<file path="src/rtl/div_seq_if.sv">
// Handshake/data bundle of the sequential divider.
// The master drives the start request and operands; the slave returns the results and status.
interface div_seq_if #(
    parameter int DATA_W = 32
);
    logic              I_EN;
    logic              I_SGN;
    logic [DATA_W-1:0] I_NUM;
    logic [DATA_W-1:0] I_DEN;
    logic [DATA_W-1:0] O_RSL;
    logic [DATA_W-1:0] O_REM;
    logic              O_BUSY;
    logic              O_VLD;
    logic              O_FN;
    logic              O_DZ;
    logic              O_OVF;

    modport master (
        output I_EN, I_SGN, I_NUM, I_DEN,
        input  O_RSL, O_REM, O_BUSY, O_VLD, O_FN, O_DZ, O_OVF
    );

    modport slave (
        input  I_EN, I_SGN, I_NUM, I_DEN,
        output O_RSL, O_REM, O_BUSY, O_VLD, O_FN, O_DZ, O_OVF
    );
endinterface

</file>
<file path="src/rtl/div_seq.sv">
// Multi-cycle restoring integer divider, signed or unsigned per operation.
// Resolves BPC quotient bits per clock on operand magnitudes, then fixes signs in one final cycle.
// Divide-by-zero skips the iteration entirely; MIN / -1 wraps naturally and raises O_OVF.
module div_seq #(
    parameter int DATA_W = 32,
    parameter int BPC    = 1
) (
    input logic      CLK,
    input logic      RST,
    div_seq_if.slave bus
);
    localparam int N  = DATA_W / BPC;
    localparam int CW = (N > 1) ? $clog2(N) : 1;
    localparam logic [CW-1:0]     CNT_LAST = CW'(N - 1);
    localparam logic [DATA_W-1:0] MIN_VAL  = {1'b1, {(DATA_W-1){1'b0}}};

    if (DATA_W < 4 || (DATA_W % BPC) != 0 || !(BPC == 1 || BPC == 2 || BPC == 4)) begin : g_bad_param
        $error("div_seq: DATA_W must be >= 4 and a multiple of BPC, BPC must be 1, 2 or 4");
    end

    typedef enum logic [1:0] {
        IDLE = 2'd0,
        CALC = 2'd1,
        FIX  = 2'd2
    } state_t;

    // Magnitude of an operand; |MIN| comes out as the unsigned value 2^(DATA_W-1).
    function automatic logic [DATA_W-1:0] mag(input logic [DATA_W-1:0] v, input logic as_signed);
        logic signed [DATA_W-1:0] s;
        s = v;
        if (as_signed && s < 0) begin
            return ~v + DATA_W'(1);
        end
        return v;
    endfunction

    // Two's-complement negation applied only when the sign fix-up calls for it.
    function automatic logic [DATA_W-1:0] cond_neg(input logic [DATA_W-1:0] v, input logic neg);
        return neg ? (~v + DATA_W'(1)) : v;
    endfunction

    state_t            state;
    logic [CW-1:0]     cnt;
    logic              neg_q;      // quotient must be negated
    logic              neg_r;      // remainder must be negated
    logic              dz_q;
    logic              ovf_q;

    // Datapath: numerator magnitude shifts out MSB-first while quotient bits shift in at the LSB.
    logic [DATA_W-1:0] quo_q;
    logic [DATA_W-1:0] acc_q;
    logic [DATA_W-1:0] den_q;
    logic [DATA_W-1:0] num_q;      // raw numerator, returned as remainder on divide-by-zero

    logic [DATA_W-1:0] quo_c;
    logic [DATA_W-1:0] acc_c;
    logic [DATA_W:0]   sh;
    logic [DATA_W:0]   diff;

    logic [DATA_W-1:0] rsl_r;
    logic [DATA_W-1:0] rem_r;
    logic              busy_r;
    logic              vld_r;
    logic              fn_r;
    logic              dz_r;
    logic              ovf_r;

    logic              start;
    logic              den_zero;
    logic              is_ovf;

    assign start    = (state == IDLE) && bus.I_EN;
    assign den_zero = (bus.I_DEN == '0);
    assign is_ovf   = bus.I_SGN && (bus.I_NUM == MIN_VAL) && (bus.I_DEN == '1);

    // BPC restoring steps chained within one clock; the DATA_W+1 bit difference MSB is the borrow.
    always_comb begin
        acc_c = acc_q;
        quo_c = quo_q;
        sh    = '0;
        diff  = '0;
        for (int i = 0; i < BPC; i++) begin
            sh    = {acc_c, quo_c[DATA_W-1]};
            diff  = sh - {1'b0, den_q};
            quo_c = {quo_c[DATA_W-2:0], ~diff[DATA_W]};
            acc_c = diff[DATA_W] ? sh[DATA_W-1:0] : diff[DATA_W-1:0];
        end
    end

    // Operand latch at an accepted start, iteration update while calculating.
    always_ff @(posedge CLK) begin
        if (start) begin
            quo_q <= mag(bus.I_NUM, bus.I_SGN);
            den_q <= mag(bus.I_DEN, bus.I_SGN);
            num_q <= bus.I_NUM;
            acc_q <= '0;
        end else if (state == CALC) begin
            quo_q <= quo_c;
            acc_q <= acc_c;
        end
    end

    // Control FSM with registered result/status outputs; reset aborts any operation at once.
    always_ff @(posedge CLK) begin
        if (RST) begin
            state  <= IDLE;
            cnt    <= '0;
            neg_q  <= 1'b0;
            neg_r  <= 1'b0;
            dz_q   <= 1'b0;
            ovf_q  <= 1'b0;
            rsl_r  <= '0;
            rem_r  <= '0;
            busy_r <= 1'b0;
            vld_r  <= 1'b0;
            fn_r   <= 1'b0;
            dz_r   <= 1'b0;
            ovf_r  <= 1'b0;
        end else begin
            vld_r <= 1'b0;
            case (state)
                IDLE: begin
                    if (bus.I_EN) begin
                        neg_q  <= bus.I_SGN & (bus.I_NUM[DATA_W-1] ^ bus.I_DEN[DATA_W-1]);
                        neg_r  <= bus.I_SGN & bus.I_NUM[DATA_W-1];
                        dz_q   <= den_zero;
                        ovf_q  <= is_ovf;
                        fn_r   <= 1'b0;
                        dz_r   <= 1'b0;
                        ovf_r  <= 1'b0;
                        busy_r <= 1'b1;
                        cnt    <= CNT_LAST;
                        state  <= den_zero ? FIX : CALC;
                    end
                end
                CALC: begin
                    cnt <= cnt - CW'(1);
                    if (cnt == '0) begin
                        state <= FIX;
                    end
                end
                FIX: begin
                    if (dz_q) begin
                        rsl_r <= '1;
                        rem_r <= num_q;
                    end else begin
                        rsl_r <= cond_neg(quo_q, neg_q);
                        rem_r <= cond_neg(acc_q, neg_r);
                    end
                    dz_r   <= dz_q;
                    ovf_r  <= ovf_q;
                    vld_r  <= 1'b1;
                    fn_r   <= 1'b1;
                    busy_r <= 1'b0;
                    state  <= IDLE;
                end
                default: begin
                    state <= IDLE;
                end
            endcase
        end
    end

    assign bus.O_RSL  = rsl_r;
    assign bus.O_REM  = rem_r;
    assign bus.O_BUSY = busy_r;
    assign bus.O_VLD  = vld_r;
    assign bus.O_FN   = fn_r;
    assign bus.O_DZ   = dz_r;
    assign bus.O_OVF  = ovf_r;
endmodule

</file>
<file path="src/flat_wrapper.sv">
// flat-port wrapper written by rule: the top's interface ports become plain ports
module div_seq_flat 
#(
    parameter int DATA_W = 32,
    parameter int BPC    = 1
)
  (CLK, RST, bus_I_EN, bus_I_SGN, bus_I_NUM, bus_I_DEN, bus_O_RSL, bus_O_REM, bus_O_BUSY, bus_O_VLD, bus_O_FN, bus_O_DZ, bus_O_OVF);
  div_seq_if #(.DATA_W(DATA_W)) bus_i ();
  input logic CLK;
  input logic RST;
  input wire logic [$bits(bus_i.I_EN)-1:0] bus_I_EN;
  input wire logic [$bits(bus_i.I_SGN)-1:0] bus_I_SGN;
  input wire logic [$bits(bus_i.I_NUM)-1:0] bus_I_NUM;
  input wire logic [$bits(bus_i.I_DEN)-1:0] bus_I_DEN;
  output wire logic [$bits(bus_i.O_RSL)-1:0] bus_O_RSL;
  output wire logic [$bits(bus_i.O_REM)-1:0] bus_O_REM;
  output wire logic [$bits(bus_i.O_BUSY)-1:0] bus_O_BUSY;
  output wire logic [$bits(bus_i.O_VLD)-1:0] bus_O_VLD;
  output wire logic [$bits(bus_i.O_FN)-1:0] bus_O_FN;
  output wire logic [$bits(bus_i.O_DZ)-1:0] bus_O_DZ;
  output wire logic [$bits(bus_i.O_OVF)-1:0] bus_O_OVF;
  assign bus_i.I_EN = bus_I_EN;
  assign bus_i.I_SGN = bus_I_SGN;
  assign bus_i.I_NUM = bus_I_NUM;
  assign bus_i.I_DEN = bus_I_DEN;
  assign bus_O_RSL = bus_i.O_RSL;
  assign bus_O_REM = bus_i.O_REM;
  assign bus_O_BUSY = bus_i.O_BUSY;
  assign bus_O_VLD = bus_i.O_VLD;
  assign bus_O_FN = bus_i.O_FN;
  assign bus_O_DZ = bus_i.O_DZ;
  assign bus_O_OVF = bus_i.O_OVF;
  div_seq #(.DATA_W(DATA_W), .BPC(BPC)) u_core (.CLK(CLK), .RST(RST), .bus(bus_i));
endmodule
</file>
<file path="config.mk">
export PLATFORM = ihp-sg13g2
export DESIGN_NAME = div_seq_flat
export DESIGN_NICKNAME = d
export VERILOG_FILES = /design/src/rtl/div_seq_if.sv /design/src/rtl/div_seq.sv /design/src/flat_wrapper.sv
export SDC_FILE = /design/constraint.sdc
export NUM_CORES = 1
export LEC_CHECK = 0
export ABC_AREA = 1
export BUFFER_PORTS_ARGS = -buffer_cell sg13g2_buf_4
export CAP_MARGIN = 20
export CELL_PAD_IN_SITES_DETAIL_PLACEMENT = 0
export CELL_PAD_IN_SITES_GLOBAL_PLACEMENT = 1
export CORE_MARGIN = 20
export CORE_UTILIZATION = 47
export DETAILED_ROUTE_END_ITERATION = 12
export GPL_TIMING_DRIVEN = 0
export PLACE_DENSITY = 0.83
export SLEW_MARGIN = 20
export SYNTH_ARGS = -nofsm -noshare
export SYNTH_HDL_FRONTEND = slang
export SYNTH_SLANG_ARGS = --single-unit
</file>
<file path="constraint.sdc">
create_clock -name CLK -period 4.05 [get_ports CLK]
set_input_delay 0.405 -clock CLK [delete_from_list [all_inputs] [get_ports CLK]]
set_output_delay 0.405 -clock CLK [all_outputs]
set_load 0.02 [all_outputs]
</file>
<file path="ihp-sg13g2_excerpts/config.mk">
# Excerpt of ihp-sg13g2/config.mk
# The design's config.mk overrides what is set with ?=.
export DONT_USE_CELLS += \
sg13g2_lgcp_1 \
sg13g2_sighold \
sg13g2_slgcp_1 \
sg13g2_dfrbp_2
export IO_PLACER_V ?= Metal2
export IO_PLACER_H ?= Metal3
export CORE_MARGIN ?= 17.5
export PLACE_DENSITY ?= 0.65
export MIN_ROUTING_LAYER    ?= Metal2
export MAX_ROUTING_LAYER    ?= Metal5
</file>
<file path="ihp-sg13g2_excerpts/tech.lef">
# Excerpt of ihp-sg13g2/lef/sg13g2_tech.lef
LAYER Metal2
  TYPE ROUTING ;
  DIRECTION VERTICAL ;
  PITCH 0.48 ;
  WIDTH 0.20 ;
END Metal2
LAYER Metal3
  TYPE ROUTING ;
  DIRECTION HORIZONTAL ;
  PITCH 0.42 ;
  WIDTH 0.20 ;
END Metal3
LAYER Metal4
  TYPE ROUTING ;
  DIRECTION VERTICAL ;
  PITCH 0.48 ;
  WIDTH 0.20 ;
END Metal4
LAYER Metal5
  TYPE ROUTING ;
  DIRECTION HORIZONTAL ;
  PITCH 0.42 ;
  WIDTH 0.20 ;
END Metal5
# Excerpt of ihp-sg13g2/lef/sg13g2_stdcell.lef
SITE CoreSite
  CLASS CORE ;
  SIZE 0.48 BY 3.78 ;
END CoreSite
</file>
<file path="ihp-sg13g2_excerpts/setRC.tcl">
# Excerpt of ihp-sg13g2/setRC.tcl
# kohm/um and pF/um, for estimates until the routed wires are extracted.
set_layer_rc -layer Metal2 -resistance 2.53519E-03 -capacitance 1.69121E-04
set_layer_rc -layer Metal3 -resistance 1.54329E-03 -capacitance 1.82832E-04
set_layer_rc -layer Metal4 -resistance 6.31424E-04 -capacitance 1.66454E-04
set_layer_rc -layer Metal5 -resistance 6.84051E-04 -capacitance 8.57431E-05
set_wire_rc -signal -resistance 2.07259E-03 -capacitance 1.73072E-04
set_wire_rc -clock -resistance 2.48603E-03 -capacitance 1.44812E-04
</file>
<file path="ihp-sg13g2_excerpts/cells.lib">
/* Excerpt of the cell library that the flow read, with its values unchanged. It holds, for a
   selection of cell families, the type with the most instances after synthesis of the first run.
   Some cells of the worst setup path after synthesis of the first run are included. Delay tables
   are given for some arcs of that path, cut to the rows and columns near its slews and loads. Other
   cells, attributes and tables are omitted. */
/* ihp-sg13g2/lib/sg13g2_stdcell_typ_1p20V_25C.lib */
library (sg13g2_stdcell_typ_1p20V_25C) {
  delay_model : table_lookup;
  capacitive_load_unit (1,pf);
  leakage_power_unit : "1pW";
  time_unit : "1ns";
  voltage_unit : "1V";
  input_threshold_pct_fall : 50;
  input_threshold_pct_rise : 50;
  nom_temperature : 25;
  nom_voltage : 1.2;
  output_threshold_pct_fall : 50;
  output_threshold_pct_rise : 50;
  slew_lower_threshold_pct_fall : 20;
  slew_lower_threshold_pct_rise : 20;
  slew_upper_threshold_pct_fall : 80;
  slew_upper_threshold_pct_rise : 80;
  operating_conditions (sg13g2_stdcell_typ_1p20V_25C) {
    process : 1;
    temperature : 25;
    voltage : 1.2;
  }
  lu_table_template (TIMING_DELAY_7x7ds1) {
    variable_1 : input_net_transition;
    variable_2 : total_output_net_capacitance;
  }
  cell (sg13g2_a21oi_1) {
    area : 9.072;
    cell_leakage_power : 114.477;
    pin (Y) {
      direction : "output";
      function : "!((A1*A2)+B1)";
      timing () {
        related_pin : "A1";
        timing_sense : negative_unate;
        timing_type : combinational;
        cell_fall (TIMING_DELAY_7x7ds1) {
          index_1 ("0.0186, 0.0966, 0.174");
          index_2 ("0.001, 0.0234, 0.039");
          values ( \
            "0.0394872, 0.134277, 0.198303", \
            "0.0686326, 0.176287, 0.240891", \
            "0.0868663, 0.213236, 0.281434" \
          );
        }
      }
    }
    pin (A1) {
      direction : "input";
      capacitance : 0.00301392;
      rise_capacitance : 0.00298592;
      fall_capacitance : 0.00304192;
    }
    pin (A2) {
      direction : "input";
      capacitance : 0.00304949;
      rise_capacitance : 0.00309582;
      fall_capacitance : 0.00300316;
    }
    pin (B1) {
      direction : "input";
      capacitance : 0.00287829;
      rise_capacitance : 0.0029488;
      fall_capacitance : 0.00280779;
    }
  }
  cell (sg13g2_dfrbpq_1) {
    area : 48.9888;
    cell_leakage_power : 510.516;
    pin (Q) {
      direction : "output";
      function : "IQ";
    }
    pin (CLK) {
      direction : "input";
      capacitance : 0.00276968;
      rise_capacitance : 0.00296935;
      fall_capacitance : 0.00253673;
    }
    pin (D) {
      direction : "input";
      capacitance : 0.00141962;
      rise_capacitance : 0.00140953;
      fall_capacitance : 0.00142972;
    }
    pin (RESET_B) {
      direction : "input";
      capacitance : 0.00508666;
      rise_capacitance : 0.00509659;
      fall_capacitance : 0.00507838;
    }
    ff (IQ,IQN) {
      clear : "RESET_B'";
      clocked_on : "CLK";
      next_state : "D";
    }
  }
  cell (sg13g2_inv_1) {
    area : 5.4432;
    pin (Y) {
      direction : "output";
      function : "!(A)";
      timing () {
        related_pin : "A";
        timing_sense : negative_unate;
        timing_type : combinational;
        cell_rise (TIMING_DELAY_7x7ds1) {
          index_1 ("0.0186, 0.0966");
          index_2 ("0.001, 0.0234");
          values ( \
            "0.0205647, 0.0848969", \
            "0.0398334, 0.127379" \
          );
        }
        cell_fall (TIMING_DELAY_7x7ds1) {
          index_1 ("0.0186, 0.0966, 0.174");
          index_2 ("0.001, 0.0234, 0.039");
          values ( \
            "0.0198838, 0.0721482, 0.106608", \
            "0.0396842, 0.11785, 0.155482", \
            "0.0504068, 0.151895, 0.196172" \
          );
        }
      }
    }
    pin (A) {
      direction : "input";
      capacitance : 0.00286745;
      rise_capacitance : 0.0029192;
      fall_capacitance : 0.00281571;
    }
  }
  cell (sg13g2_nand2_1) {
    area : 7.2576;
    cell_leakage_power : 81.2456;
    pin (Y) {
      direction : "output";
      function : "!(A*B)";
    }
    pin (A) {
      direction : "input";
      capacitance : 0.00288593;
      rise_capacitance : 0.00292764;
      fall_capacitance : 0.00284422;
    }
    pin (B) {
      direction : "input";
      capacitance : 0.00297812;
      rise_capacitance : 0.00309603;
      fall_capacitance : 0.0028602;
    }
  }
  cell (sg13g2_nand2b_1) {
    area : 9.072;
    pin (Y) {
      direction : "output";
      function : "!(!A_N*B)";
      timing () {
        related_pin : "A_N";
        timing_sense : positive_unate;
        timing_type : combinational;
        cell_fall (TIMING_DELAY_7x7ds1) {
          index_1 ("0.0186, 0.0966");
          index_2 ("0.001, 0.0234");
          values ( \
            "0.0626503, 0.158686", \
            "0.0948581, 0.191487" \
          );
        }
      }
      timing () {
        related_pin : "B";
        timing_sense : negative_unate;
        timing_type : combinational;
        cell_fall (TIMING_DELAY_7x7ds1) {
          index_1 ("0.0186, 0.0966, 0.174");
          index_2 ("0.001, 0.0234, 0.039");
          values ( \
            "0.0378554, 0.132506, 0.196462", \
            "0.0611691, 0.167966, 0.232847", \
            "0.0754259, 0.198831, 0.266945" \
          );
        }
      }
    }
    pin (A_N) {
      direction : "input";
      capacitance : 0.00224218;
      rise_capacitance : 0.0022721;
      fall_capacitance : 0.00221226;
    }
    pin (B) {
      direction : "input";
      capacitance : 0.00302537;
      rise_capacitance : 0.00314371;
      fall_capacitance : 0.00290704;
    }
  }
  cell (sg13g2_nor2_1) {
    area : 7.2576;
    cell_leakage_power : 82.9235;
    pin (Y) {
      direction : "output";
      function : "!(A+B)";
    }
    pin (A) {
      direction : "input";
      capacitance : 0.00304068;
      rise_capacitance : 0.00301218;
      fall_capacitance : 0.00306918;
    }
    pin (B) {
      direction : "input";
      capacitance : 0.00291906;
      rise_capacitance : 0.00299277;
      fall_capacitance : 0.00284534;
    }
  }
  cell (sg13g2_nor2_2) {
    area : 10.8864;
    pin (Y) {
      direction : "output";
      function : "!(A+B)";
      timing () {
        related_pin : "B";
        timing_sense : negative_unate;
        timing_type : combinational;
        cell_rise (TIMING_DELAY_7x7ds1) {
          index_1 ("0.0186, 0.0966");
          index_2 ("0.001, 0.0234, 0.039");
          values ( \
            "0.0310609, 0.0993172, 0.144975", \
            "0.0515849, 0.133242, 0.179925" \
          );
        }
      }
    }
    pin (A) {
      direction : "input";
      capacitance : 0.00580332;
      rise_capacitance : 0.0057576;
      fall_capacitance : 0.00584904;
    }
    pin (B) {
      direction : "input";
      capacitance : 0.00560432;
      rise_capacitance : 0.00575112;
      fall_capacitance : 0.00545751;
    }
  }
}
</file>
### Cells and area after synthesis of the first run, for the excerpt's cell types

Instances and area:

| library cell | count | total area (sq um) |
|---|---|---|
| dfrbpq_1 | 208 | 10,189.7 |
| nand2_1 | 196 | 1,422.5 |
| nor2_1 | 176 | 1,277.3 |
| a21oi_1 | 163 | 1,478.7 |
| inv_1 | 158 | 860.0 |
| nor2_2 | 13 | 141.5 |
| nand2b_1 | 12 | 108.9 |
| other types (27) | 701 | 7,929.2 |
| all cells | 1,627 | 23,407.9 |

### Worst setup path after synthesis of the first run, arc by arc

OpenSTA, ideal clock, no wires.

| launch | value |
|---|---|
| path kind | input port to flip-flop |
| input arrival | 0.4050 ns |

Arc by arc:

| library cell | arc | edges | slew at the input (ns) | fanout | output load (pF) | cell delay (ns) | output arrival (ns) |
|---|---|---|---|---|---|---|---|
| inv_1 | A->Y | fall->rise | 0.0000 | 3 | 0.0090 | 0.0371 | 0.4421 |
| nand3b_1 | B->Y | rise->fall | 0.0410 | 2 | 0.0051 | 0.0885 | 0.5306 |
| nand2b_1 | A_N->Y | fall->fall | 0.0710 | 3 | 0.0114 | 0.1290 | 0.6596 |
| nor3_2 | C->Y | fall->rise | 0.0800 | 3 | 0.0091 | 0.1019 | 0.7615 |
| nand3b_1 | B->Y | rise->fall | 0.1009 | 2 | 0.0051 | 0.1084 | 0.8698 |
| nand2b_1 | A_N->Y | fall->fall | 0.0766 | 2 | 0.0083 | 0.1180 | 0.9879 |
| nor2_2 | B->Y | fall->rise | 0.0633 | 2 | 0.0059 | 0.0595 | 1.0473 |
| inv_1 | A->Y | rise->fall | 0.0503 | 2 | 0.0060 | 0.0419 | 1.0892 |
| nor3_1 | C->Y | fall->rise | 0.0307 | 2 | 0.0061 | 0.1051 | 1.1943 |
| nand2b_1 | B->Y | rise->fall | 0.1167 | 2 | 0.0083 | 0.1011 | 1.2954 |
| nor2_2 | B->Y | fall->rise | 0.0707 | 2 | 0.0059 | 0.0617 | 1.3571 |
| inv_1 | A->Y | rise->fall | 0.0517 | 2 | 0.0060 | 0.0423 | 1.3994 |
| (+8 left out) | n/a | n/a | n/a | n/a | n/a | n/a | n/a |
| nor3_2 | C->Y | fall->rise | 0.0422 | 2 | 0.0061 | 0.0768 | 2.1069 |
| nand2b_1 | B->Y | rise->fall | 0.0780 | 3 | 0.0088 | 0.0919 | 2.1988 |
| nor3_1 | C->Y | fall->rise | 0.0693 | 2 | 0.0061 | 0.1179 | 2.3167 |
| nand2b_1 | B->Y | rise->fall | 0.1216 | 2 | 0.0057 | 0.0893 | 2.4060 |
| nor2_1 | B->Y | fall->rise | 0.0576 | 2 | 0.0087 | 0.0945 | 2.5005 |
| nand2b_2 | B->Y | rise->fall | 0.0950 | 2 | 0.0057 | 0.0606 | 2.5611 |
| nor2_1 | B->Y | fall->rise | 0.0437 | 1 | 0.0029 | 0.0545 | 2.6156 |
| inv_1 | A->Y | rise->fall | 0.0478 | 2 | 0.0057 | 0.0403 | 2.6558 |
| nor2_1 | B->Y | fall->rise | 0.0294 | 1 | 0.0029 | 0.0501 | 2.7059 |
| inv_1 | A->Y | rise->fall | 0.0449 | 3 | 0.0089 | 0.0482 | 2.7541 |
| nand2_1 | A->Y | fall->rise | 0.0381 | 1 | 0.0030 | 0.0341 | 2.7882 |
| a21oi_1 | A1->Y | rise->fall | 0.0273 | 1 | 0.0014 | 0.0446 | 2.8328 |

| end of the path | value |
|---|---|
| arrival | 2.8328 ns |
| data required time | 3.9257 ns |
| setup slack | 1.0929 ns |

==> metrics.yaml, run 1 <==
run_status:
  status: "completed"
timing:
  drv_slew: 0
  finalHoldViolCount: 0
  fmax_mhz: 269
  drv_fanout: 0
  max-slew-margin-rel_pct: 82.6
  clock_skew_ps: 7.86
  fin_crit_ps: 3720
  final.setup.worst_slack_ps: 330
  worst_slew_pin_slew_ps: 435
  setup_viol: 0
  min_period_over_period_pct: 91.8
routing:
  ant_nets: 0
  vias_per_cell: 5.78
  drt_iter0_markers: 690
  vias: 12000
  wl_per_cell_um: 27.5
  route.detailed.drc: 0
  dr.pass1.iters: 7
  routed_wl_um: 57300
logic_synthesis:
  ys_warn_count: 1
  synth_seq_area_share_pct: 43.5
  ys_seq_elements: 208
  yosysUniqueCellTypes: 34
  syn_area_um2: 23400
  netlist_instances: 1627
  synth.avg_cell_area_um2: 14.4
finish:
  drive_gt1_share_pct: 15.7
  area_delta_synth_final_pct: 23.4
  diodes: 0
  fill_cells: 2700
  nets: 2150
  fin_cells: 2082
setup_path:
  arrival_ps: 3910
  cp.buffers_inverters: 5
  end_kind: "register"
  cpPeakStageDelay_ps: 240
  required_ps: 4240
  critPathMaxFanout: 8
  cp_top_family: "simple AND/OR/NAND/NOR gates"
  criticalPathCategory: "reg2reg"
  cpMostUsedCell: "nand2_2"
  worstSetupStartpointType: "register"
  critPathSlowestCell: "dfrbpq_2"
placement:
  dp.cells: 2044
  portBuffers: 135
  dp_hpwl_um: 47200
  place_congestion: 0.508
  preCtsSetupSlack_ps: -210
clocking:
  clk_pin_slew_ps: 30
  cts-root-buf: "buf_8"
  cts.sinks: 208
  cts_tree: "done"
  cts_max_level: 2
  cts_buffers: 31
  cts_buffer_depth: 3
  insertion_delay_ps: 310
  cts_hold_buf: 0
hold_path:
  hold_path_class: "in2reg"
grt:
  grt_pass1_vias: 12000
  grt_first_pass_wirelength_um: 86500
  grt_start_max_net_pins: 9
  antenna_found_initial: 0
  grt_use_total_pct: 10.9
  grt_overflow: 0
pwr:
  cellPowerDensity_nw_per_um2: 235
  total_power_mw: 6.78
  power.leakage_nw: 1420
  peakVddDrop_mv: 6.43
floorplan:
  die_w_um: 263
  fp.coreArea_um2: 48800
  die_area_um2: 69300
  die_h_um: 263
  start_util_pct: 47.9
  row_count: 58
  nWellTaps: 0
  boundaryPins: 137
flow_run:
  maxCapViolCount: 0
-- stage by stage --
stage	area [µm²]	TNS, ps	util (%)	hold slack, ps
after global placement	26900	0	55.0	287
after detailed placement	27400	-4270	56.1	295
after global routing	28900	-31.7	59.1	219
final	28900	0	59.1	240
after CTS	28800	0	59.0	222
after floorplan	24900	0	-	267
-- power breakdown --
group | switching [mW] | internal, mW
logic | 0.927 | 0.644
registers | 0.208 | 3.29
clock network | 0.616 | 1.09
total | 1.75 | 5.03
-- flip-flops by register name, summed over array words and instances (netlist names) --
register and cells:
u_core.dz_q 1, u_core.bus.O_OVF 1, u_core.den_q 32, u_core.cnt 5
u_core.acc_q 32, u_core.neg_r 1, u_core.quo_q 32, u_core.bus.O_BUSY 1
u_core.bus.O_RSL 32, u_core.bus.O_REM 32, u_core.state 2, u_core.bus.O_DZ 1
u_core.bus.O_VLD 1, u_core.neg_q 1, u_core.num_q 32, u_core.ovf_q 1
u_core.bus.O_FN 1
-- cell type report --
type | instances | area (µm²) | area share (%)
inverter | 164 | 914 | 3.17
buffer | 107 | 1240 | 4.30
multi-input combinational | 1147 | 11100 | 38.3
timing repair buffer | 215 | 2570 | 8.92
clock buffer | 33 | 1390 | 4.81
sequential | 208 | 10200 | 35.3
tie | 208 | 1510 | 5.23
-- Yosys cell counts --
master    instances  area [µm²]
a21o_1           41         521
a21oi_1         163        1480
a21oi_2          30         435
a221oi_1         27         392
a22oi_1          88         955
and2_1            1        9.07
buf_1            63         457
buf_16            4         181
buf_2            16         145
buf_4            12         174
buf_8            12         283
dfrbpq_1        208       10200
inv_1           158         860
inv_2             3        21.8
inv_4             3        32.7
mux2_1            1        18.1
nand2_1         196        1420
nand2_2          50         544
nand2b_1         12         109
nand2b_2          2        29.0
nand3_1          52         472
nand3b_1          6        76.2
nand4_1          11         120
nor2_1          176        1280
nor2_2           13         142
nor2b_1          42         381
nor3_1           36         327
nor3_2            5        81.6
nor4_1            5        54.4
o21ai_1         100         907
or3_1             1        12.7
tiehi             1        7.26
xnor2_1          68         987
xor2_1           21         305
-- repair_timing --
item                                   in CTS  in global routing
setup buffers                               0                  5
endpoints found under the hold margin       0                  0
pin swaps                                   0                  2
setup endpoints to repair                  25                 30
resized for setup                           3                  9
-- kinds of logic after synthesis --
logic type                synth area share [%]
DFF                                       43.5
muxes                                   0.0775
and+or+nand+nor                           21.6
buffers and inverters                     9.21
xor gates and xnor gates                  5.52
AOI/OAI and AO/OA                         20.0
other                                   0.0310
-- layout by cell type, fill, tap and decap left out, drive strengths merged --
cell,Yosys,routed
nand4,11,11
nand2,246,246
a221oi,27,27
buf,107,355
xor2,21,21
nor4,5,5
a21o,41,41
nand2b,14,14
inv,164,164
and2,1,1
a22oi,88,88
xnor2,68,68
nor3,41,41
o21ai,100,100
nand3,52,52
mux2,1,1
a21oi,193,193
tiehi,1,208
nor2,189,189
dfrbpq,208,208
or3,1,1
nor2b,42,42
nand3b,6,6
-- final timing paths --
path | slack [ps] | start | endpoint | depth (start not counted)
max | 330 | u_core.acc_q[0] | u_core.acc_q[28] | 41
min | 240 | RST | u_core.bus.O_REM[7] | 2
max reg2reg | 330 | u_core.acc_q[0] | u_core.acc_q[28] | 41
min reg2reg | 300 | u_core.bus.O_FN | u_core.bus.O_FN | 2
-- routing by layer --
layer	up-vias	global-route usage [%]	wire, µm
Metal5	-	0	6
Metal3	313	16.7	24300
Metal4	2	0.264	2560
Metal2	5410	27.7	30500
Metal1	6317	-	-
(Power assumes the default switching activity.)
==> run 2, diff against run 1 <==
--- a/config.mk
+++ b/config.mk
@@ -11,10 +11,10 @@
 export CELL_PAD_IN_SITES_DETAIL_PLACEMENT = 0
 export CELL_PAD_IN_SITES_GLOBAL_PLACEMENT = 1
 export CORE_MARGIN = 20
-export CORE_UTILIZATION = 47
+export CORE_UTILIZATION = 51
 export DETAILED_ROUTE_END_ITERATION = 12
 export GPL_TIMING_DRIVEN = 0
-export PLACE_DENSITY = 0.83
+export PLACE_DENSITY = 0.89
 export SLEW_MARGIN = 20
 export SYNTH_ARGS = -nofsm -noshare
 export SYNTH_HDL_FRONTEND = slang
==> constraint.sdc (replaced) <==
create_clock -name CLK -period 4.6 [get_ports CLK]
set_input_delay 0.46 -clock CLK [delete_from_list [all_inputs] [get_ports CLK]]
set_output_delay 0.46 -clock CLK [all_outputs]
set_load 0.02 [all_outputs]
==> run 2 against run 1 <==
Against the previous run:
- fmax is 8.7% lower
- setup slack better by 200 ps
- total power down 12%
- critical path depth stayed put
- highest routed layer unchanged
==> metrics.yaml, run 2 (synthesis results as in run 1) <==
routing:
  routed_wl_um: 57100  # -0.32%
  route.detailed.drc: 0  # unchanged
  vias_per_cell: 5.83  # +0.73%
  metal3_length_um: 27500  # +13%
  wl_metal4_um: 1620  # -37%
  ant_nets: 0  # unchanged
  dr.pass1.iters: 5  # -2
  drt_iter0_markers: 668  # -3.2%
  wirelength_metal2_um: 27900  # -8.3%
  wl_per_cell_um: 27.5  # about the same
  vias: 12100  # +0.49%
finish:
  area_delta_synth_final_pct: 23.0
  diodes: 0  # unchanged
  seq_area_um2: 10200  # about the same
  most-common-layout-cells: "208 x dfrbpq_1, 208 x tiehi, 196 x nand2_1"
  drive_gt1_share_pct: 15.4  # -0.30 points
  design_area_um2: 28800  # -0.25%
  nets: 2145  # -0.23%
  multi_input_area_um2: 11100  # unchanged
  fin_cells: 2077  # -0.24%
  fill_cells: 2331  # -14%
setup_path:
  timing.rr.start: "u_core.acc_q[0]"
  worstSetupStartpointType: "register"
  critPathSlowestCell: "dfrbpq_1"
  criticalPathCategory: "reg2reg"
  required_ps: 4790  # +550 ps
  r2r_setup_slack_ps: 530  # +200 ps
  cp_top_family: "simple AND/OR/NAND/NOR gates"
  worst-r2r-cell-count: 41  # unchanged
  critPathMaxFanout: 8  # unchanged
  cpPeakStageDelay_ps: 250  # about the same
  cp.buffers_inverters: 5  # unchanged
  end_kind: "register"
  cpMostUsedCell: "nand2_2"
  arrival_ps: 4260  # +350 ps
  rr_endpoint: "u_core.acc_q[30]"
timing:
  drv_fanout: 0  # unchanged
  fmax_mhz: 246  # -8.7%
  drv_slew: 0  # unchanged
  worst_slew_pin_slew_ps: 573  # +138 ps
  clock_skew_ps: 9.31  # +1.45 ps
  max-slew-margin-rel_pct: 77.2  # -5.5 points
  min_period_over_period_pct: 88.5  # -3.3 points
  fin_crit_ps: 4070  # +353 ps
  rsz0062_at_grt: "no"
  finalHoldViolCount: 0  # unchanged
  final.setup.worst_slack_ps: 528  # +197 ps
  setup_viol: 0  # unchanged
  fin_setup_tns_ps: 0  # unchanged
placement:
  place_congestion: 0.521  # +2.5%
  portBuffers: 135  # unchanged
  preCtsSetupSlack_ps: 421  # +630 ps
  dpl_cell_area_um2: 27400  # unchanged
  dp_hpwl_um: 46900  # -0.77%
  dp.cells: 2044  # unchanged
pwr:
  power.leakage_nw: 1150  # -19%
  power.switching_mw: 1.57  # -10%
  seq_power_share_pct: 51.7  # about the same
  switching_share_pct: 26.2  # +0.42 points
  p_int_mw: 4.42  # -12%
  total_power_mw: 5.99  # -12%
  combPwrFrac_pct: 23.1  # about the same
  cellPowerDensity_nw_per_um2: 208  # -11%
  peakVddDrop_mv: 3.95  # -39%
  pwr-share-clk_pct: 25.3  # about the same
flow_run:
  maxCapViolCount: 0  # unchanged
clocking:
  post_cts_resize_count: 0  # -3
  insertion_delay_ps: 310  # about the same
  cts_max_level: 2  # unchanged
  cts_setup_buffers: 0  # unchanged
  cts_buffers: 31  # unchanged
  cts_tree: "done"
  clk_pin_slew_ps: 30  # about the same
  cts_buffer_depth: 3  # unchanged
  cts.sinks: 208  # unchanged
  cts-root-buf: "buf_8"
  cts_hold_buf: 0  # unchanged
floorplan:
  die_area_um2: 64600  # -6.7%
  fp.coreArea_um2: 44500  # -8.9%
  die_h_um: 254  # -3.4%
  nWellTaps: 0  # unchanged
  die_w_um: 254  # -3.4%
  row_count: 55  # -5.2%
  boundaryPins: 137  # unchanged
  start_util_pct: 52.6  # +4.7 points
grt:
  grt_pass1_vias: 12400  # +3.3%
  antenna_found_initial: 0  # unchanged
  grt_use_total_pct: 11.6  # +0.70 points
  grt_overflow: 0  # unchanged
  grt_start_max_net_pins: 9  # unchanged
  grt_first_pass_wirelength_um: 87100  # +0.74%
run_status:
  status: "completed"
hold_path:
  hold_depth: 2  # unchanged
  hold_path_class: "reg2reg"
  holdCritStartpoint: "u_core.bus.O_FN"
  whs_endpoint: "u_core.bus.O_FN"
run 2: worst max-delay path by stage:
stage / to / from / cells past startpoint
2_1_floorplan: u_core.state[0] / bus_I_DEN[0] / 32
3_3_place_gp: u_core.state[0] / bus_I_DEN[0] / 33
3_5_place_dp: u_core.acc_q[15] / u_core.acc_q[0] / 41
4_1_cts: u_core.acc_q[17] / u_core.acc_q[0] / 41
5_1_grt: u_core.acc_q[30] / u_core.acc_q[0] / 41
6_report: u_core.acc_q[30] / u_core.acc_q[0] / 41
run 2: per-layer routing:
layer / vias up / share of wire (%) / GRT usage (%)
Metal4: 2 / 2.8 / 0.120
Metal3: 277 / 48 / 20.2
Metal2: 5509 / 49 / 26.4
Metal5: - / 0.24 / 0.106
Metal1: 6313 / - / -
run 2: per-stage QoR:
stage,util [%],hold slack [ps]
after floorplan,-,267
after global placement,60.4,286
after detailed placement,61.6,293
after CTS,64.7,293
after global routing,64.7,297
final,64.7,297
run 2: worst min-delay path: cells and delay by family, from the launching register on:
kind / cells / cell delay, ps
and+or+nand+nor: 2 / 80
DFF: 1 / 180
run 2: area by class of cell:
type                       count  share of cell area [%]
sequential                   208                    35.4
buffer                       107                    4.31
multi-input combinational   1147                    38.4
timing repair buffer         210                    8.70
inverter                     164                    3.17
tie                          208                    5.24
clock buffer                  33                    4.82
run 2: power by group through the flow:
stage | Clock, mW | Combinational (mW) | Sequential, mW
after floorplan | 0 | 0.968 | 3.06
after global placement | 0 | 1.28 | 3.10
after detailed placement | 0 | 1.36 | 3.11
after CTS | 1.52 | 1.37 | 3.09
after global routing | 1.58 | 1.53 | 3.12
final | 1.51 | 1.38 | 3.10
